===== config.mk =====
export PLATFORM = asap7
export DESIGN_NAME = seg7_scan_reader
export DESIGN_NICKNAME = d
export VERILOG_FILES = /design/src/rtl/seg7_scan_reader.sv
export SDC_FILE = /design/constraint.sdc
export NUM_CORES = 1
export LEC_CHECK = 0
export BUFFER_PORTS_ARGS = -buffer_cell BUFx4_ASAP7_75t_R
export CORE_ASPECT_RATIO = 1.75
export CORE_MARGIN = 0.5
export CORE_UTILIZATION = 30
export CORNER = BC
export CTS_CLUSTER_SIZE = 30
export DETAILED_ROUTE_END_ITERATION = 12
export SYNTH_ARGS = -nofsm -noshare
export SYNTH_HDL_FRONTEND = slang
export SYNTH_SLANG_ARGS = --single-unit

===== constraint.sdc =====
# times in ps, capacitances in fF
create_clock -name clk -period 228 [get_ports clk]
set_input_delay 22.8 -clock clk [delete_from_list [all_inputs] [get_ports clk]]
set_output_delay 22.8 -clock clk [all_outputs]
set_load 0.5 [all_outputs]

===== src/rtl/seg7_scan_reader.sv =====
// Recovers hex digits from a multiplexed, active-low 7-segment display scan.
// Optional decimal-point capture is enabled by defining SEG7_READER_DP_EN.
module seg7_scan_reader #(
    parameter int STABLE_CYCLES = 4
) (
    input  logic        clk,
    input  logic        rst,
    input  logic [6:0]  seg_n,
    input  logic [3:0]  dig_en_n,
`ifdef SEG7_READER_DP_EN
    input  logic        dp_n,
    output logic [3:0]  dp,
`endif
    output logic [15:0] digits,
    output logic [3:0]  valid,
    output logic        pat_err,
    output logic        strobe_err,
    output logic        frame_done
);

`ifdef SEG7_READER_DP_EN
    localparam int SW = 12;
`else
    localparam int SW = 11;
`endif

    localparam logic [1:0] ST_IDLE   = 2'd0;
    localparam logic [1:0] ST_SETTLE = 2'd1;
    localparam logic [1:0] ST_HOLD   = 2'd2;

    localparam logic [7:0] LP_STABLE = 8'(STABLE_CYCLES);

    function automatic logic [2:0] f_low_count(input logic [3:0] v);
        logic [2:0] n;
        n = '0;
        for (int k = 0; k < 4; k++) begin
            n = n + {2'b00, ~v[k]};
        end
        return n;
    endfunction

    function automatic logic [1:0] f_idx(input logic [3:0] v);
        case (v)
            4'b1110: return 2'd0;
            4'b1101: return 2'd1;
            4'b1011: return 2'd2;
            4'b0111: return 2'd3;
            default: return 2'd0;
        endcase
    endfunction

    // Returns {legal, value}; lit is the gfedcba pattern with 1 = segment on.
    function automatic logic [4:0] f_decode(input logic [6:0] lit);
        case (lit)
            7'h3F:   return {1'b1, 4'h0};
            7'h06:   return {1'b1, 4'h1};
            7'h5B:   return {1'b1, 4'h2};
            7'h4F:   return {1'b1, 4'h3};
            7'h66:   return {1'b1, 4'h4};
            7'h6D:   return {1'b1, 4'h5};
            7'h7D:   return {1'b1, 4'h6};
            7'h07:   return {1'b1, 4'h7};
            7'h7F:   return {1'b1, 4'h8};
            7'h6F:   return {1'b1, 4'h9};
            7'h77:   return {1'b1, 4'hA};
            7'h7C:   return {1'b1, 4'hB};
            7'h39:   return {1'b1, 4'hC};
            7'h5E:   return {1'b1, 4'hD};
            7'h79:   return {1'b1, 4'hE};
            7'h71:   return {1'b1, 4'hF};
            default: return 5'h00;
        endcase
    endfunction

    logic [SW-1:0] w_in;
    logic [SW-1:0] r_sync_p0;
    logic [SW-1:0] r_sync_p1;
    logic [SW-1:0] r_ref;
    logic [SW-1:0] w_ref_nx;
    logic [1:0]    r_state;
    logic [1:0]    w_state_nx;
    logic [7:0]    r_cnt;
    logic [7:0]    w_cnt_nx;
    logic [7:0]    w_cnt_inc;
    logic          w_capture;
    logic [3:0]    w_dig;
    logic [2:0]    w_low;
    logic          w_onehot;
    logic          w_multi;
    logic          w_changed;
    logic          r_multi_q;
    logic [1:0]    w_idx;
    logic [4:0]    w_dec;
    logic [3:0]    w_valid_after;
    logic [15:0]   r_digits;
    logic [3:0]    r_valid;
    logic          r_pat_err;
    logic          r_strobe_err;
    logic          r_frame_done;

`ifdef SEG7_READER_DP_EN
    logic [3:0]    r_dp;
    assign w_in = {dp_n, dig_en_n, seg_n};
    assign dp   = r_dp;
`else
    assign w_in = {dig_en_n, seg_n};
`endif

    // Stage p0/p1: two-flop synchronizer, idles at "nothing lit, no strobe".
    always_ff @(posedge clk or posedge rst) begin
        if (rst) begin
            r_sync_p0 <= '1;
            r_sync_p1 <= '1;
        end else begin
            r_sync_p0 <= w_in;
            r_sync_p1 <= r_sync_p0;
        end
    end

    assign w_dig     = r_sync_p1[10:7];
    assign w_low     = f_low_count(w_dig);
    assign w_onehot  = (w_low == 3'd1);
    assign w_multi   = (w_low > 3'd1);
    assign w_changed = (r_sync_p1 != r_ref);
    assign w_cnt_inc = r_cnt + 8'd1;

    // The reference sample counts as the first stable cycle.
    always_comb begin
        w_state_nx = r_state;
        w_cnt_nx   = r_cnt;
        w_ref_nx   = r_ref;
        w_capture  = 1'b0;
        case (r_state)
            ST_IDLE: begin
                if (w_onehot) begin
                    w_ref_nx   = r_sync_p1;
                    w_cnt_nx   = 8'd1;
                    w_state_nx = ST_SETTLE;
                end
            end
            ST_SETTLE: begin
                if (w_changed) begin
                    w_ref_nx   = r_sync_p1;
                    w_cnt_nx   = 8'd1;
                    w_state_nx = w_onehot ? ST_SETTLE : ST_IDLE;
                end else if (w_cnt_inc >= LP_STABLE) begin
                    w_cnt_nx   = w_cnt_inc;
                    w_capture  = 1'b1;
                    w_state_nx = ST_HOLD;
                end else begin
                    w_cnt_nx   = w_cnt_inc;
                end
            end
            ST_HOLD: begin
                if (w_changed) begin
                    w_ref_nx = r_sync_p1;
                    if (w_onehot) begin
                        w_cnt_nx   = 8'd1;
                        w_state_nx = ST_SETTLE;
                    end else begin
                        w_cnt_nx   = 8'd0;
                        w_state_nx = ST_IDLE;
                    end
                end
            end
            default: begin
                w_cnt_nx   = 8'd0;
                w_state_nx = ST_IDLE;
            end
        endcase
    end

    // Stage p2: scan FSM and reference sample.
    always_ff @(posedge clk or posedge rst) begin
        if (rst) begin
            r_state <= ST_IDLE;
            r_cnt   <= 8'd0;
            r_ref   <= '1;
        end else begin
            r_state <= w_state_nx;
            r_cnt   <= w_cnt_nx;
            r_ref   <= w_ref_nx;
        end
    end

    assign w_idx         = f_idx(r_ref[10:7]);
    assign w_dec         = f_decode(~r_ref[6:0]);
    assign w_valid_after = r_valid | (4'b0001 << w_idx);

    // Stage p3: captured digits and one-cycle status pulses.
    always_ff @(posedge clk or posedge rst) begin
        if (rst) begin
            r_digits     <= 16'h0000;
            r_valid      <= 4'b0000;
            r_pat_err    <= 1'b0;
            r_strobe_err <= 1'b0;
            r_frame_done <= 1'b0;
            r_multi_q    <= 1'b0;
`ifdef SEG7_READER_DP_EN
            r_dp         <= 4'b0000;
`endif
        end else begin
            r_pat_err    <= 1'b0;
            r_frame_done <= 1'b0;
            r_multi_q    <= w_multi;
            r_strobe_err <= w_multi & ~r_multi_q;
            if (w_capture) begin
`ifdef SEG7_READER_DP_EN
                r_dp[w_idx] <= ~r_ref[11];
`endif
                if (w_dec[4]) begin
                    r_digits[{w_idx, 2'b00} +: 4] <= w_dec[3:0];
                    r_valid[w_idx]                <= 1'b1;
                    r_frame_done <= (w_idx == 2'd3) && (&w_valid_after);
                end else begin
                    r_valid[w_idx] <= 1'b0;
                    r_pat_err      <= 1'b1;
                end
            end
        end
    end

    assign digits     = r_digits;
    assign valid      = r_valid;
    assign pat_err    = r_pat_err;
    assign strobe_err = r_strobe_err;
    assign frame_done = r_frame_done;

endmodule


===== asap7_excerpts/config.mk =====
# Excerpt of asap7/config.mk
# The design's config.mk overrides what is set with ?=.
export DONT_USE_CELLS          = *x1p*_ASAP7* *xp*_ASAP7*
export DONT_USE_CELLS          += SDF* ICG*
export MIN_ROUTING_LAYER       ?= M2
export MIN_CLK_ROUTING_LAYER   ?= M4
export MAX_ROUTING_LAYER       ?= M7

===== asap7_excerpts/tech.lef =====
# Excerpt of asap7/lef/asap7_tech_1x_201209.lef
LAYER M1
  TYPE ROUTING ;
  DIRECTION VERTICAL ;
  PITCH 0.036 ;
  WIDTH 0.018 ;
END M1
LAYER M2
  TYPE ROUTING ;
  DIRECTION HORIZONTAL ;
  WIDTH 0.018 ;
  PITCH 0.045 0.036 ;
END M2
LAYER M3
  TYPE ROUTING ;
  DIRECTION VERTICAL ;
  PITCH 0.036 ;
  WIDTH 0.018 ;
END M3
LAYER M4
  TYPE ROUTING ;
  DIRECTION HORIZONTAL ;
  PITCH 0.048 ;
  WIDTH 0.024 ;
END M4
LAYER M5
  TYPE ROUTING ;
  DIRECTION VERTICAL ;
  PITCH 0.048 ;
  WIDTH 0.024 ;
END M5
LAYER M6
  TYPE ROUTING ;
  DIRECTION HORIZONTAL ;
  PITCH 0.064 ;
  WIDTH 0.032 ;
END M6
LAYER M7
  TYPE ROUTING ;
  DIRECTION VERTICAL ;
  PITCH 0.064 ;
  WIDTH 0.032 ;
  TYPE ROUTING ;
  DIRECTION VERTICAL ;
END M7
# Excerpt of asap7/lef/asap7sc7p5t_28_R_1x_220121a.lef
SITE asap7sc7p5t
  CLASS CORE ;
  SIZE 0.054 BY 0.270 ;
END asap7sc7p5t

===== asap7_excerpts/setRC.tcl =====
# Excerpt of asap7/setRC.tcl
# Resistance in kohm and capacitance in fF, per um of wire. Final timing uses extracted values instead.
set_layer_rc -layer M2 -resistance 4.62311E-02 -capacitance 1.84542E-01
set_layer_rc -layer M3 -resistance 3.63251E-02 -capacitance 1.53955E-01
set_layer_rc -layer M4 -resistance 2.03083E-02 -capacitance 1.89434E-01
set_layer_rc -layer M5 -resistance 1.93005E-02 -capacitance 1.71593E-01
set_layer_rc -layer M6 -resistance 1.18619E-02 -capacitance 1.76146E-01
set_layer_rc -layer M7 -resistance 1.25311E-02 -capacitance 1.47030E-01
set_wire_rc -signal -resistance 3.23151E-02 -capacitance 1.73323E-01
set_wire_rc -clock -resistance 5.13971E-02 -capacitance 1.44549E-01

===== asap7_excerpts/cells.lib =====
/* An excerpt, not the whole library; the values are those that the flow read. It holds, for a
   selection of cell families, the type with the most instances after synthesis of run 1. Some cells
   of the worst setup path after synthesis of run 1 are included. Some of that path's arcs have
   their delay table, with only the index points near the path's slews and loads. Where several
   tables fit an arc's edges, the slowest sets its delay; tables that set no delay on this path are
   left out. Further tables are examples, with their first few index points only. Units and nominal
   conditions, the same in each file, are given once. Other cells, attributes and tables are
   omitted. */
/* asap7/lib/NLDM/asap7sc7p5t_INVBUF_RVT_FF_nldm_220122.lib.gz */
library (asap7sc7p5t_INVBUF_RVT_FF_nldm_211120) {
  delay_model : table_lookup;
  capacitive_load_unit (1,ff);
  leakage_power_unit : "1pW";
  time_unit : "1ps";
  voltage_unit : "1V";
  nom_temperature : 0;
  nom_voltage : 0.77;
  operating_conditions (PVT_0P77V_0C) {
    process : 1;
    temperature : 0;
    voltage : 0.77;
  }
  cell (INVx1_ASAP7_75t_R) {
    area : 0.04374;
    leakage_power () {
      value : 32.6162;
    }
    pin (Y) {
      direction : output;
      function : "!A";
    }
    pin (A) {
      direction : input;
      capacitance : 0.683716;
    }
  }
}
/* asap7/lib/NLDM/asap7sc7p5t_OA_RVT_FF_nldm_211120.lib.gz */
library (asap7sc7p5t_OA_RVT_FF_nldm_211120) {
  lu_table_template (delay_template_7x7_x1) {
    variable_1 : input_net_transition;
    variable_2 : total_output_net_capacitance;
  }
  power_lut_template (power_template_7x7_x1) {
    variable_1 : input_transition_time;
    variable_2 : total_output_net_capacitance;
  }
  cell (OA21x2_ASAP7_75t_R) {
    area : 0.10206;
    leakage_power () {
      value : 118.393;
    }
    pin (Y) {
      direction : output;
      function : "(A1 * B) + (A2 * B)";
      internal_power () {
        related_pin : "B";
        when : "(!A1 * A2)";
        rise_power (power_template_7x7_x1) {
          index_1 ("5, 10");
          index_2 ("1.44, 2.88");
          values ( \
            "0.2211, 0.231332", \
            "0.215092, 0.224645" \
          );
        }
      }
    }
    pin (A1) {
      direction : input;
      capacitance : 0.618357;
    }
    pin (A2) {
      direction : input;
      capacitance : 0.64849;
    }
    pin (B) {
      direction : input;
      capacitance : 0.636321;
    }
  }
  cell (OA31x2_ASAP7_75t_R) {
    area : 0.2187;
    pin (Y) {
      direction : output;
      function : "(A1 * B1) + (A2 * B1) + (A3 * B1)";
      timing () {
        related_pin : "B1";
        timing_sense : positive_unate;
        timing_type : combinational;
        when : "(A1 * !A2 * !A3)";
        cell_fall (delay_template_7x7_x1) {
          index_1 ("5, 10");
          index_2 ("5.76, 11.52");
          values ( \
            "26.5164, 34.2487", \
            "28.2614, 35.9977" \
          );
        }
      }
    }
    pin (A1) {
      direction : input;
      capacitance : 0.976859;
    }
    pin (A2) {
      direction : input;
      capacitance : 0.981166;
    }
    pin (A3) {
      direction : input;
      capacitance : 1.15869;
    }
    pin (B1) {
      direction : input;
      capacitance : 0.556164;
    }
  }
}
/* asap7/lib/NLDM/asap7sc7p5t_SIMPLE_RVT_FF_nldm_211120.lib.gz */
library (asap7sc7p5t_SIMPLE_RVT_FF_nldm_250407) {
  lu_table_template (delay_template_7x7) {
    variable_1 : input_net_transition;
    variable_2 : total_output_net_capacitance;
  }
  cell (AND2x2_ASAP7_75t_R) {
    area : 0.08748;
    pin (Y) {
      direction : output;
      function : "(A * B)";
      timing () {
        related_pin : "B";
        timing_sense : positive_unate;
        timing_type : combinational;
        cell_fall (delay_template_7x7) {
          index_1 ("5, 10, 20");
          index_2 ("1.44, 2.88, 5.76");
          values ( \
            "13.9294, 16.1726, 19.993", \
            "15.5715, 17.8149, 21.6388", \
            "18.7696, 20.9977, 24.8384" \
          );
        }
      }
    }
    pin (A) {
      direction : input;
      capacitance : 0.565527;
    }
    pin (B) {
      direction : input;
      capacitance : 0.577011;
    }
  }
  cell (AND3x1_ASAP7_75t_R) {
    area : 0.08748;
    cell_leakage_power : 64.4823;
    leakage_power () {
      value : 64.4823;
    }
    pin (Y) {
      direction : output;
      function : "(A * B * C)";
    }
    pin (A) {
      direction : input;
      capacitance : 0.653322;
    }
    pin (B) {
      direction : input;
      capacitance : 0.612447;
    }
    pin (C) {
      direction : input;
      capacitance : 0.645417;
    }
  }
  cell (FAx1_ASAP7_75t_R) {
    area : 0.20412;
    pin (CON) {
      direction : output;
      function : "(!A * !B) + (!A * !CI) + (!B * !CI)";
    }
    pin (SN) {
      direction : output;
      function : "(A * B * !CI) + (A * !B * CI) + (!A * B * CI) + (!A * !B * !CI)";
      timing () {
        related_pin : "CON";
        timing_sense : negative_unate;
        timing_type : combinational_rise;
        when : "(!A * !B * CI)";
        cell_rise (delay_template_7x7) {
          index_1 ("20, 40");
          index_2 ("0.72, 1.44, 2.88");
          values ( \
            "12.8218, 16.15, 21.8342", \
            "16.6515, 21.0538, 28.2091" \
          );
        }
      }
    }
    pin (A) {
      direction : input;
      capacitance : 2.04328;
    }
    pin (B) {
      direction : input;
      capacitance : 2.24198;
    }
    pin (CI) {
      direction : input;
      capacitance : 1.65129;
    }
  }
  cell (NOR2x1_ASAP7_75t_R) {
    area : 0.08748;
    cell_leakage_power : 45.8729;
    leakage_power () {
      value : 45.8729;
    }
    pin (Y) {
      direction : output;
      function : "(!A * !B)";
    }
    pin (A) {
      direction : input;
      capacitance : 1.08944;
    }
    pin (B) {
      direction : input;
      capacitance : 1.10419;
    }
  }
  cell (XNOR2x2_ASAP7_75t_R) {
    area : 0.16038;
    pin (Y) {
      direction : output;
      function : "(A * B) + (!A * !B)";
      timing () {
        related_pin : "B";
        timing_sense : negative_unate;
        timing_type : combinational;
        when : "!A";
        cell_fall (delay_template_7x7) {
          index_1 ("40, 80");
          index_2 ("1.44, 2.88, 5.76");
          values ( \
            "30.3133, 32.8804, 37.1038", \
            "34.0129, 36.5606, 40.8017" \
          );
        }
      }
    }
    pin (A) {
      direction : input;
      capacitance : 1.08224;
    }
    pin (B) {
      direction : input;
      capacitance : 1.01434;
    }
  }
}
/* asap7/lib/NLDM/asap7sc7p5t_SEQ_RVT_FF_nldm_220123.lib */
library (asap7sc7p5t_SEQ_RVT_FF_nldm_220123) {
  lu_table_template (delay_template_7x7) {
    variable_1 : input_net_transition;
    variable_2 : total_output_net_capacitance;
  }
  power_lut_template (passive_power_template_7x1) {
    variable_1 : input_transition_time;
  }
  cell (DFFASRHQNx1_ASAP7_75t_R) {
    area : 0.37908;
    leakage_power () {
      value : 190.671;
    }
    pin (QN) {
      direction : output;
      function : "IQN";
      timing () {
        related_pin : "CLK";
        timing_sense : non_unate;
        timing_type : rising_edge;
        cell_rise (delay_template_7x7) {
          index_1 ("5, 10, 20");
          index_2 ("2.88, 5.76");
          values ( \
            "46.3054, 55.9834", \
            "47.8334, 57.5094", \
            "50.5411, 60.2201" \
          );
        }
      }
    }
    pin (CLK) {
      direction : input;
      capacitance : 0.503152;
      internal_power () {
        when : "(!D * !RESETN * !SETN * !QN)";
        rise_power (passive_power_template_7x1) {
          index_1 ("5, 10");
          values ( \
            "0.3345, 0.32966" \
          );
        }
      }
    }
    pin (D) {
      direction : input;
      capacitance : 0.623429;
    }
    pin (RESETN) {
      direction : input;
      capacitance : 0.802909;
    }
    pin (SETN) {
      direction : input;
      capacitance : 1.16446;
    }
    ff (IQN,IQNN) {
      clear : "!SETN";
      clocked_on : "CLK";
      next_state : "!D";
      preset : "!RESETN";
    }
  }
}

After elaboration in Yosys (flattened, before gate mapping):

Index checks and enable logic that the tools add are counted.

* $lt $le $gt $ge: 4
* shift-type cells: 3
* mux-type cells: 27
* reduce and logical (&&, ||, !) cells: 10
* $add $sub $neg: 5
* bitwise gates (word level): 11
* equal/unequal tests: 28

Operators with widths (number)
* $eq 7x7->1 const B: 12
* $pmux 5 s16: 1
* $mux 8: 3
* $pmux 8 s3: 1
* $mux 11: 2
* $pmux 11 s2: 1
* $bwmux 16: 1
* $shift 4x6->16 const A: 1
* $shiftx 4x6->16: 1
* $eq 7x3->1 const B: 2
* $eq 7x6->1 const B: 2
* $pmux 2 s3: 2
* $ne 11x11->1: 1
* $mux 1: 10
* $add 8x1->8 const B: 1
* $eq 4x4->1 const B: 2
* $ge 8x3->1 const B: 1
* $mux 2: 4
* $or 4x4->4: 2
* $not 7->7: 1
* $neg 4->6: 1
* $reduce_and 3->1: 2
* $not 1->1: 5
* $and 4x4->4: 1
* 24 further kinds: 28

* input port bits: 13
* register bits: 67

Logic depth before layout (Yosys ltp):

Gate-level depths: netlist of run 1.

* depth after elaboration: 9
* gate-level depth with buffers: 8
* gate-level depth less buffers: 7

Least setup slack after synthesis of run 1:

No wires, ideal clock.

* path type: reg2reg
* from: register r_sync_p1[8]
* to: register r_cnt[6]
* library setup time: 14.8 ps
* cell stages (with the launch flop): 8
* required time: 213.2 ps
* path slack: -17.8 ps
* data arrival time: 231.0 ps
* path buffers: 0
* path through: DFFASRHQNx1 > FAx1 > XNOR2x2 > AND2x2 > OR3x1 > OA31x2 > OA211x2 > NOR2x1

* longest elaborated chain between the ends: 7
* elaborated cells on any way between the ends: 11
* those cells by class: add/sub (3); eq/ne (4); mux (2); bitwise (1); reduce/logical (1)

RTL lines
* start, declared: line 77 `logic [SW-1:0] r_sync_p1;`
* start signal, assigned: line 116 `r_sync_p1 <= r_sync_p0;`
* $not 1->1: line 37 `n = n + {2'b00, ~v[k]};`
* $add 1x1->2: line 37
* $add 2x1->3: line 37
* $add 3x1->3: line 37
* $eq 3x1->1: line 122 `assign w_onehot = (w_low == 3'd1);`
* $ne 2x2->1 (no source line)
* $reduce_and 2->1 (no source line)
* end signal, assigned: line 181 `r_cnt <= w_cnt_nx;`
* end, declared: line 82 `logic [7:0] r_cnt;`

Parallel ways exist; a longest one is shown, timed or not.
A chain may end at the register's enable or synchronous reset.

Worst setup path after layout of run 1:

* from: register r_sync_p1[7]
* to: register r_ref[7]

* longest elaborated chain between the ends: 7
* elaborated cells on any way between the ends: 12
* those cells by class: add/sub (3); eq/ne (4); mux (3); bitwise (1); reduce/logical (1)

RTL lines
* $not 1->1: line 37
* $add 1x1->2: line 37
* $add 2x1->3: line 37
* $add 3x1->3: line 37
* $eq 3x1->1: line 122
* $ne 2x2->1 (no source line)
* $reduce_and 3->1 (no source line)
* end signal, assigned: line 182 `r_ref <= w_ref_nx;`
* end, declared: line 78 `logic [SW-1:0] r_ref;`

Parallel ways exist; a longest one is shown, timed or not. The select of a mux whose other input is x is not followed.

Use of the excerpt's cells after synthesis of run 1:

Cells by type
* DFFASRHQNx1: number 67, total area 25.398 µm²
* INVx1: number 62, total area 2.712 µm²
* OA21x2: number 39, total area 3.980 µm²
* AND3x1: number 13, total area 1.137 µm²
* NOR2x1: number 12, total area 1.050 µm²
* AND2x2: number 7, total area 0.612 µm²
* OA31x2: number 1, total area 0.219 µm²
* FAx1: number 1, total area 0.204 µm²
* XNOR2x2: number 1, total area 0.160 µm²
* other types (33): number 142, total area 17.059 µm²
* total: number 345, total area 52.532 µm²

Cell delays on the worst setup path before layout of run 1:

No wires, ideal clock.

* path type: reg2reg
* launch clock arrival: 0.0 ps

Arc by arc
* DFFASRHQNx1: pins CLK -> QN, edges rise -> rise, slew at the input 0.0 ps, fanout 3, output load 3.39 fF, arc delay 46.5 ps
* FAx1: pins B -> CON, edges rise -> fall, slew at the input 30.3 ps, fanout 3, output load 2.54 fF, arc delay 27.1 ps
* FAx1: pins CON -> SN, edges fall -> rise, slew at the input 36.6 ps, fanout 2, output load 2.09 fF, arc delay 23.3 ps
* XNOR2x2: pins B -> Y, edges rise -> fall, slew at the input 50.1 ps, fanout 2, output load 1.21 fF, arc delay 30.8 ps
* AND2x2: pins B -> Y, edges fall -> fall, slew at the input 8.7 ps, fanout 4, output load 2.39 fF, arc delay 16.6 ps
* OR3x1: pins C -> Y, edges fall -> fall, slew at the input 10.4 ps, fanout 1, output load 0.55 fF, arc delay 20.1 ps
* OA31x2: pins B1 -> Y, edges fall -> fall, slew at the input 7.8 ps, fanout 7, output load 6.45 fF, arc delay 28.4 ps
* OA211x2: pins B -> Y, edges fall -> fall, slew at the input 21.8 ps, fanout 1, output load 1.09 fF, arc delay 30.2 ps
* NOR2x1: pins A -> Y, edges fall -> rise, slew at the input 10.4 ps, fanout 1, output load 0.62 fF, arc delay 7.9 ps

* data arrival time: 231.0 ps
* required time: 213.2 ps
* path slack: -17.8 ps

==> results.txt, run 1 <==
- The startpoint identified for the worst register-to-register timing path is r_sync_p1[7]$_DFF_PP1_.
- Power, Total: 1.284 mW
- Cells fill 43.33% of the core in the end.
* Critical path peak fanout: 5
- The number of global-route vias before repair was ~3800.
- The count of final hold-check violations was 0.
- 36 I/O pins were placed.
- Critical Setup Path Class: reg -> reg
- The die covers 203.6 um^2.
- Routed length on M4: 45 um
- First-pass iteration count of the detailed router: 4
* Area growth from synthesis to final layout: 41.60%
- Number of sinks driven by the clock tree: 67
- After routing, the total negative slack on setup checks comes to -422.0 ps.
- Portion of the clock cycle consumed by the worst path in the final layout: 107.5%
- After global routing the overflow that remains totals 0.
- WL final: between 1 and 1.5 mm
* CTS tree: done
- Routed length per placed instance: 1.463 um
- Iteration-0 DRC count of the detailed router: 97
- Antenna diode count: 0
- The checks that failed: negative setup slack.
* Average vias per placed instance: 5.591
- Fraction of registers with async set or reset after synthesis: 100.0%
- Normalized max-slew margin: 79.19%
- After clock tree synthesis, the clock-pin slew on the worst setup and hold paths is 17 ps.
- In the layout the commonest cells are 74 x BUFx3_ASAP7_75t_R, 67 x DFFASRHQNx1_ASAP7_75t_R, 67 x TIEHIx1_ASAP7_75t_R.
- STA classifies the critical path startpoint as a flip-flop.
- Unrepaired setup endpoints after global routing: true
- Cell at the root of the clock tree: BUFx4_ASAP7_75t_R
- Combinational cells account for 42.6% of the total power.
- The smallest clock period supported by the final layout is computed as 245.1 ps.
* Primary FF master, synth: DFFASRHQNx1_ASAP7_75t_R
* Reg2Reg Depth: 9
* Sum of routed wire segments on M2: 336 um
- Internal power component: 0.8260 mW
- After floorplanning, the core was sized to cover about 170 um^2.
* Worst setup slack after layout: -17.13 ps
- Std-Cell Rows: 64
* Setup-failing EPs final: 40
* Relative contribution of the clock network to total power: 26.0%
* Slack of the worst reg-to-reg path: -17 ps
- Derived from the worst setup path, the maximum achievable clock frequency is ~4000 MHz.
* Power share of the sequential group: 31.4%
- The average instance in the mapped netlist occupies 0.1523 um^2.
- Last weighted congestion value of the routability-driven placer: 0.5847
* Class of the tightest hold or removal check: in -> async
* Warnings from Yosys: 1
* Run status: complete, but fails checks
- The initial utilization of the core area, before any placement, comes to approximately 31%.
* H-tree depth: 3
- The mapped netlist covers 52.53 um^2.
* Cell variety after synth: 42
- The synthesized design contains 67 register bits.
- Synthesis produced about 350 cells.
- The die is roughly 19 um tall.
* Number of antenna-violating nets in the routed design: 0
* Register area share after synthesis: around 48%
- Number of CTS-inserted buffers: 9
- At the later pin of the worst-skew pair, clock insertion delay measures approximately 47 ps.
* Crit end category: flip-flop
- Entering global routing, the biggest net connects 30 pins.
- At the pin with the least slew margin, the transition time is approximately 67 ps.
* Detailed-routed wire length on M3: 609 um
- Final hold slack: 9.198 ps
* Buffers from clock root to sink, at most: 2
- For the worst setup path, the data required time is 263 ps.
- Worst IR drop on VDD: 4.520 mV
- Fraction of final layout cells with drive strength greater than 1: 46.65%
- Reg2reg end: r_ref[7]$_DFFE_PP1P_
- The library cell used most frequently in the layout, excluding fill and tap cells, is BUFx3_ASAP7_75t_R.
* Final Slew Violations: 0
* Number of maximum-capacitance constraint violations: 0
- Switching power total: 0.4583 mW
- Pwr Density: 17260 nW/um^2
- The count of cells in the finished layout, fillers not included, comes to 696.
- Detailed placement ended at an HPWL of 753.5 um.
- Number of cells in the design after placement: about 620
* Overall via count from detail_route: about 3900
* DRC violations left: 0
- # nets final: 577
- Leakage: around 42 nW
- All-layer global routing usage: 6.486%
- Wire length of the first global-routing pass: 1.695 mm
- Data on the critical path arrives at its endpoint at 280 ps.
- Buffers placed on the I/O ports in this run total 35.
* Worst clock skew: around 3.2 ps
- Net switching is 35.68% of the power.
- Horiz. Die Dim: 11.00 um
[flip-flops by register name (all words and copies together) (netlist names), 2 cells and up]
name and count:
valid 4, r_state 2, r_sync_p1 11, r_sync_p0 11
r_cnt 8, r_ref 11, digits 16
[cells in the mapped netlist, drive strengths merged, types with 2 or more instances]
cell type	instances	share of area [%]
AO221	2	0.56
OA21	39	7.6
AO21	6	1.0
AOI211	5	1.7
NAND2	9	1.5
AO22	7	1.7
INV	62	5.2
AO211	9	4.0
DFFASRHQN	67	48
OAI21	9	2.0
XOR2	5	1.6
AND3	13	2.2
OR2	7	1.2
AOI21	9	2.0
AND4	10	1.9
AND2	7	1.2
OA211	4	0.89
OR4	12	2.4
NOR2	12	2.0
OR3	14	2.4
OR5	3	0.67
AO32	3	0.67
OAI22	4	1.1
BUF	17	3.1
[logic make-up (layout without fill, tap and decap cells)]
kind of cell	after synthesis	after routing	synth area share (%)
other	1	67	0.08326
buffers and inverters	79	236	8.243
XOR/XNOR	6	6	1.887
flip-flops	67	67	48.35
AND/OR/NAND/NOR	89	89	16.21
AO/OA/AOI/OAI	101	101	24.59
adder cells (fa/ha/maj)	2	2	0.6384
[critical path: stages, from the launching register on]
cell and delay (ps):
DFFASRHQNx1_ASAP7_75t_R 54, FAx1_ASAP7_75t_R 42, BUFx3_ASAP7_75t_R 18, XNOR2x2_ASAP7_75t_R 21, AND2x4_ASAP7_75t_R 15, AND3x2_ASAP7_75t_R 27
NOR2x2_ASAP7_75t_R 12, BUFx4f_ASAP7_75t_R 19, BUFx3_ASAP7_75t_R 14, AOI21x1_ASAP7_75t_R 8
[what timing repair did]
item,in CTS,in global routing
endpoints found under the setup margin,39,42
hold buffers,26,8
cloned,5,0
pin swaps,15,15
hold endpoints to repair,23,8
setup buffers,19,3
gates resized for setup,16,4
[cell type report]
type	instances	area, um^2
Clock buffer	13	1.575
Fill cell	909	97.31
Multi-Input combinational cell	198	23.15
Inverter	62	2.756
Clock inverter	3	0.2333
Tap cell	128	3.732
Sequential cell	67	25.40
Timing Repair Buffer	158	14.61
Tie cell	67	2.931
[layer usage]
metal  part of all wire [%]  global-route usage (%)
M7                        0                       0
M6                        0                       0
M5                      2.6                   2.547
M4                      4.4                   1.495
M3                       60                   15.39
M2                       33                   11.68
[metrics by stage]
step | setup slack, ps | area [um^2]
after detailed placement | -17.80 | 67.08
after CTS | -14.28 | 73.44
after floorplan | -17.78 | 55.49
after global placement | -14.39 | 67.08
final | -17.13 | 74.39
after global routing | -24.13 | 74.39
[power groups by stage]
stage	clock network (mW)	logic, mW	registers, mW
global route	0.357	0.566	0.405
CTS	0.343	0.532	0.403
floorplan	0	0.335	0.407
finish	0.334	0.547	0.403
global placement	0	0.473	0.411
detailed placement	0	0.477	0.412
[worst max-delay path by stage]
stage	startpoint	cells past startpoint	to	slack [ps]
6_report	r_sync_p1[7]$_DFF_PP1_	9	r_ref[7]$_DFFE_PP1P_	-17
5_1_grt	r_sync_p1[7]$_DFF_PP1_	9	r_cnt[5]$_DFFE_PP0P_	-24
4_1_cts	r_sync_p1[7]$_DFF_PP1_	8	r_cnt[3]$_DFFE_PP0P_	-14
3_5_place_dp	r_sync_p1[7]$_DFF_PP1_	8	r_cnt[3]$_DFFE_PP0P_	-18
3_3_place_gp	r_sync_p1[7]$_DFF_PP1_	8	r_cnt[3]$_DFFE_PP0P_	-14
2_1_floorplan	r_sync_p1[8]$_DFF_PP1_	7	r_cnt[6]$_DFFE_PP0P_	-18
(Power assumes the default switching activity.)
==> inputs of run 2 (changes only) <==
Clock period 228 ps to 270 ps, I/O delays scaled along.
==> run 2 against run 1 <==
Sequential power is 14% lower. Final cell count is 11% lower. First-iteration DRC count is 34% lower. Critical path type unchanged. Utilization is 4.3 points lower. The flow now finishes without violations. Critical path depth is 2 lower.
==> results.txt, run 2 (synthesis results as in run 1) <==
- TritonCTS built the clock tree.
- The number of top-level pins was 36 (unchanged).
- Achievable frequency: 3786 MHz (-7.2%)
- Last weighted congestion value of the routability-driven placer: 0.5829 (-0.31%)
- Buffers from clock root to sink, at most: 2 (unchanged)
- The total clock buffers created by CTS is 9 (unchanged).
- Wire length of the first global-routing pass: 1.542 mm (-9.0%)
- Crit end category: flip-flop
* Final Slew Violations: 0 (unchanged)
* Normalized max-slew margin: 72.80% (-6.4 points)
- Run status: completed
- The data required time of the worst path was 304 ps (+41 ps).
- Routed length on M4: 49 um (+8.9%)
- Number of maximum-capacitance constraint violations: 0 (unchanged)
- Antenna diode count: 0 (unchanged)
- The tree is rooted in a BUFx4_ASAP7_75t_R.
- The count of routing violations after the opening detailed-route iteration is 64 (-34%).
- The area growth from synthesis to layout is 27.62%.
* Largest net degree at the start of global routing: 33 (+10%)
- The number of global-route vias before repair was 3358 (-11%).
- The maximum clock skew at final layout was 3.919 ps (+0.7625 ps).
- The final total power was 0.9842 mW (-23%).
* DRC violations left: 0 (unchanged)
- The sum of net half-perimeters after detailed placement came to 722.8 um (-4.1%).
- Worst IR drop on VDD: 3.420 mV (-24%)
- The full die area came to 203.6 um^2 (unchanged).
- The power per cell area came to 14680 nW/um^2 (-15%).
* Flip-flop count of the largest register, all copies and words added: 16 (unchanged)
* Initial core utilization: 30.60% (unchanged)
- The clock transition at the registers of the reported paths is 17 ps (about the same).
* Startpoint class of the critical path: flip-flop
* Number of antenna-violating nets in the routed design: 0 (unchanged)
* Period minus WS final: 264.2 ps (+19.03 ps)
- The number of filler instances in the final layout came to 830 (-8.7%).
- Critical Setup Path Class: reg -> reg
- The iteration count of the initial detailed-routing pass was 4 (unchanged).
* Sum of routed wire segments on M2: 316 um (-6.0%)
* Leakage: 33.35 nW (-21%)
- Core outline area: 171.7 um^2 (unchanged)
- The vertical die dimension was 18.51 um (unchanged).
- The total placed instance area is 63.25 um^2 (-5.7%).
* Final design area excluding fillers: 67.04 um^2 (-9.9%)
- Overall via count from detail_route: 3526 (-9.4%)
* Unrepaired setup endpoints after global routing: false
* Routed length per placed instance: 1.489 um (+1.8%)
- Number of sinks driven by the clock tree: 67 (unchanged)
- The port buffer count is 35 (unchanged).
- The worst-margin pin slew was 87.04 ps (+20.46 ps).
* # nets final: 501 (-13%)
- Horiz. Die Dim: 11.00 um (unchanged)
* All-layer global routing usage: 5.920% (-0.57 points)
* Setup-failing EPs final: 0 (-100%)
* Critical path peak fanout: 15 (+10)
* Top library cells by usage in the layout, fill and taps aside: 67 x DFFASRHQNx1_ASAP7_75t_R, 67 x TIEHIx1_ASAP7_75t_R, 61 x INVx1_ASAP7_75t_R
- Setup TNS: 0 ps (+422.0 ps)
- Fraction of final layout cells with drive strength greater than 1: 36.59% (-10 points)
- Crit path arrival time: 298 ps (+18 ps)
* Total global routing overflow: 0 (unchanged)
* WL final: 923 um (-9.3%)
* H-tree depth: 3 (unchanged)
- The clock latency on the worst-skew pair was 47 ps (about the same).
- Number of hold violations in the final report: 0 (unchanged)
* Class of the tightest hold or removal check: in -> async
- The number of rows created at floorplan is 64 (unchanged).
- Average vias per placed instance: 5.687 (+1.7%)
- The share of the clock period used by the worst path after layout came to 97.84% (-9.7 points).
* Detailed-routed wire length on M3: 532 um (-13%)
-- run 2: through the flow --
stage / std cells / setup WS (ps) / hold WS, ps / util, %
floorplan: 411 / 24.22 / 17.03 / -
global placement: 580 / 10.08 / 30.96 / 36.84
detailed placement: 580 / 3.124 / 31.05 / 36.84
CTS: 618 / 4.683 / 1.739 / 38.94
global route: 620 / 0.4944 / 0.1447 / 39.05
finish: 620 / 5.840 / 2.127 / 39.05
-- run 2: layout make-up --
| cell class | instances | area (um^2) | share of cell area (%) |
|---|---|---|---|
| Clock buffer | 16 | 1.954 | 2.914 |
| Tie cell | 67 | 2.931 | 4.371 |
| Multi-Input combinational cell | 198 | 22.82 | 34.04 |
| Tap cell | 128 | 3.732 | 5.568 |
| Sequential cell | 67 | 25.40 | 37.89 |
| Timing Repair Buffer | 82 | 7.480 | 11.16 |
| Inverter | 62 | 2.726 | 4.067 |
-- run 2: path summary, 6_finish.rpt --
kind | endpoint | slack, ps | cells past startpoint | startpoint
hold reg to reg | r_sync_p1[6]$_DFF_PP1_ | 29 | 1 | r_sync_p0[6]$_DFF_PP1_
setup / recovery | r_cnt[7]$_DFFE_PP0P_ | 6 | 7 | r_ref[6]$_DFFE_PP1P_
hold / removal | valid[0]$_DFFE_PP0P_ | 2 | 2 | rst
setup reg to reg | r_cnt[7]$_DFFE_PP0P_ | 6 | 7 | r_ref[6]$_DFFE_PP1P_
max in group asynchronous | r_ref[4]$_DFFE_PP1P_ | 199 | 3 | rst
min in group clk | r_sync_p0[5]$_DFF_PP1_ | 7 | 3 | seg_n[5]
-- run 2: metal layers --
layer	up-vias	part of all wire [%]	GRT usage (%)
M7	-	0	0
M6	0	0	0
M5	0	2.6	2.169
M4	31	5.3	1.554
M3	140	58	13.27
M2	1953	34	11.60
M1	1402	-	-
-- run 2: critical path, cell delays in order, from the launching register on --
cell and delay (ps):
DFFASRHQNx1_ASAP7_75t_R 51, BUFx3_ASAP7_75t_R 21, XOR2x1_ASAP7_75t_R 17, OR3x2_ASAP7_75t_R 31, OR4x2_ASAP7_75t_R 39, OR3x2_ASAP7_75t_R 47, OR4x1_ASAP7_75t_R 35, OAI21x1_ASAP7_75t_R 7
-- run 2: what timing repair did --
item / in CTS / in global routing
hold buffers: 22 / 0
gates resized for setup: 1 / 0
pin swaps: 0 / 1
setup buffers: 0 / 2
hold endpoints to repair: 11 / 0
endpoints found under the setup margin: 1 / 12
-- run 2: power by group --
part / leakage, nW / total (mW) / internal [mW] / switching (mW)
logic: 24.4 / 0.334 / 0.149 / 0.186
clock network: 1.58 / 0.303 / 0.176 / 0.127
registers: 7.41 / 0.347 / 0.308 / 0.0386
total: 33.4 / 0.984 / 0.633 / 0.352
==> inputs of run 3 (changes only) <==
Settings changed: HOLD_SLACK_MARGIN set to 5.0.
==> run 3 against run 2 <==
Register-to-register slack barely moved. Die area unchanged. Power up 0.36%. Global-route usage is essentially flat. Fmax increased by 0.19%. Clock power hardly changed. Utilization is 0.51 points higher. Critical path type unchanged. Largest cell class unchanged.
==> results.txt, run 3 (synthesis results as in run 1) <==
- The internal power consumption came to 0.6355 mW (+0.45%).
- Number of cells in the finished layout apart from fillers: 632 (+1.9%)
- The final net count was 513 (+2.4%).
* Final Slew Violations: 0 (unchanged)
* Setup TNS: 0 ps (unchanged)
- The remaining max-slew budget at the tightest pin is 72.85% (about the same).
- The vertical die dimension came to 18.51 um (unchanged).
- The buffering stage count on the worst path with inverters included came to 1 (unchanged).
* Core outline area: 171.7 um^2 (unchanged)
* Power, Total: 0.9878 mW (+0.36%)
- Total global routing overflow: 0 (unchanged)
- Via count of the first global-routing pass: 3383 (+0.74%)
- The via count came to 3577 (+1.4%).
* Fraction of final layout cells with drive strength greater than 1: 38.10% (+1.5 points)
- The critical path goes through BUFx3 > XOR2x1 > OR3x2 > OR4x2 > OR3x2 > OR4x1 > OAI21x1.
- Tracing the worst setup path back leads to its startpoint at r_ref[6]$_DFFE_PP1P_.
- The flip-flop count of the largest register, all copies and words added came to 16 (unchanged).
- Slack of the worst reg-to-reg path: 6 ps (about the same)
- Total I/O pin count: 36 (unchanged)
* All-layer global routing usage: 5.927% (+0.0069 points)
- The wire length of the first global-routing pass came to 1.545 mm (+0.19%).
* Std-Cell Rows: 64 (unchanged)
- Antenna diode count: 0 (unchanged)
- Final hold slack: 13.85 ps (+11.72 ps)
- Number of fill cells in the layout: 831 (+0.12%)
- The cell count after placement came to 580 (unchanged).
* DRC violations left: 0 (unchanged)
- Worst-skew pair later-pin latency: 47 ps (about the same)
* Class of the tightest hold or removal check: in -> async
- STA classifies the critical path endpoint as a flip-flop.
- CP max stage delay: 51 ps (about the same)
- Buffers from clock root to sink, at most: 2 (unchanged)
- The post-layout minimum cycle time is 263.7 ps (-0.4886 ps).
- The root buffer cell chosen for the clock tree is BUFx4_ASAP7_75t_R.
- Multi-input combinational cell area: 22.82 um^2 (unchanged)
- Portion of the clock cycle consumed by the worst path in the final layout: 97.66% (-0.18 points)
* Number of CTS-inserted buffers: 9 (unchanged)
- Horiz. Die Dim: 11.00 um (unchanged)
- The number of max-capacitance violations reported is 0 (unchanged).
- Leaving out fill and tap cells, the most frequent cells in the layout are 67 x DFFASRHQNx1_ASAP7_75t_R, 67 x TIEHIx1_ASAP7_75t_R, 61 x INVx1_ASAP7_75t_R.
* Worst clock skew: 3.937 ps (+0.01814 ps)
- Power share of the sequential group: 35.1% (about the same)
- In this run the critical register-to-register path is captured at r_cnt[7]$_DFFE_PP0P_.
- Last weighted congestion value of the routability-driven placer: 0.5829 (unchanged)
* Startpoint class of the critical path: flip-flop
- The critical path in this run is classified as reg -> reg.
* Run status: completed
* Area growth from synthesis to final layout: 29.28%
- Average vias per placed instance: 5.660 (-0.48%)
* Largest net degree at the start of global routing: 33 (unchanged)
- The slowest stage of the critical path is the DFFASRHQNx1_ASAP7_75t_R cell.
- Relative contribution of the clock network to total power: 30.7% (about the same)
* Crit path arrival time: 297 ps (about the same)
- Pwr Density: 14550 nW/um^2 (-0.93%)
- Number of hold violations in the final report: 0 (unchanged)
- The initial cell density of the core is 30.60% (unchanged).
* First-pass iteration count of the detailed router: 4 (unchanged)
* CTS tree: done
* Transition time at the pin with the least slew margin: 86.86 ps (-0.1782 ps)
* Storage cell area: 25.40 um^2 (unchanged)
* Achievable frequency: 3793 MHz (+0.19%)
* Number of sinks driven by the clock tree: 67 (unchanged)
- Reg2Reg Depth: 7 (unchanged)
* Register clock-pin slew on the reported worst setup and hold paths: 17 ps (about the same)
- HPWL after detailed placement: 722.8 um (unchanged)
- The port buffer count came to 35 (unchanged).
- WL final: 928 um (+0.54%)
- The full die area is 203.6 um^2 (unchanged).
- The net switching power is 0.3523 mW (+0.20%).
- Relative contribution of combinational cells to total power: 34.2% (+0.2 points)
* Switch share: 35.66% (-0.058 points)
- Critical register-to-register path startpoint: r_ref[6]$_DFFE_PP1P_
* Number of antenna-violating nets in the routed design: 0 (unchanged)
* Routed length per placed instance: 1.468 um (-1.4%)
- The H-tree depth is 3 (unchanged).
- The count of routing violations after the opening detailed-route iteration is 47 (-27%).
* Critical path peak fanout: 15 (unchanged)
- Unrepaired setup endpoints after global routing: false
- Broken down by cell family, the worst path's largest delay share belongs to simple AND/OR/NAND/NOR gates.
- The total of endpoints with negative setup slack in the final report is 0 (unchanged).
- Leakage: 33.87 nW (+1.6%)
- The data required time of the worst path came to 303 ps (about the same).
- Critical Path Most Common Cell: OR3x2_ASAP7_75t_R
- Worst IR drop on VDD: 3.201 mV (-6.4%)
run 3: cell types whose count changed in the layout (fill, tap and decap cells not counted):
cell,before,now
BUFx2_ASAP7_75t_R,25,37
run 3: area by class of cell:
type,count,area share (%)
clock buffer,16,2.877
sequential,67,37.40
tie,67,4.315
inverter,62,4.015
timing repair buffer,94,12.30
tap,128,5.496
multi-input combinational,198,33.60
run 3: how the worst max path moves through the flow:
stage | slack [ps] | cells after the start | to
2_1_floorplan | 24 | 7 | r_cnt[6]$_DFFE_PP0P_
3_3_place_gp | 10 | 7 | frame_done$_DFF_PP0_
3_5_place_dp | 3 | 7 | frame_done$_DFF_PP0_
4_1_cts | 5 | 8 | digits[4]$_DFFE_PP0P_
5_1_grt | 0.5 | 7 | r_cnt[6]$_DFFE_PP0P_
6_report | 6 | 7 | r_cnt[7]$_DFFE_PP0P_
run 3: worst min-delay path, cell delays in order:
cell,delay [ps]
BUFx2_ASAP7_75t_R,10
BUFx4_ASAP7_75t_R,17
INVx2_ASAP7_75t_R,27
run 3: power by group through the flow:
| stage | sequential, mW | clock (mW) | combinational (mW) |
|---|---|---|---|
| after floorplan | 0.344 | 0 | 0.282 |
| after global placement | 0.356 | 0 | 0.312 |
| after detailed placement | 0.356 | 0 | 0.317 |
| after CTS | 0.349 | 0.312 | 0.327 |
| after global routing | 0.349 | 0.323 | 0.353 |
| final | 0.347 | 0.303 | 0.338 |
run 3: what timing repair did:
| action | in CTS | in global routing |
|---|---|---|
| resized for setup | 1 | 0 |
| setup buffers | 0 | 2 |
| endpoints found under the setup margin | 1 | 12 |
| pin swaps | 0 | 1 |
| hold buffers | 27 | 7 |
| hold endpoints to repair | 12 | 7 |
run 3: per-stage QoR:
stage | instance area (um^2) | utilization, % | worst slack, ps
after CTS | 67.23 | 39.16 | 4.683
after detailed placement | 63.25 | 36.84 | 3.124
after floorplan | 55.42 | - | 24.22
after global placement | 63.25 | 36.84 | 10.08
after global routing | 67.91 | 39.56 | 0.4944
final | 67.91 | 39.56 | 6.328
run 3: metal layers:
layer,GRT usage (%),routed length (um),up-vias
M7,0,0,-
M6,0,0,0
M5,2.129,23,0
M4,1.534,49,29
M3,13.32,535,135
M2,11.62,319,1987
M1,-,-,1426
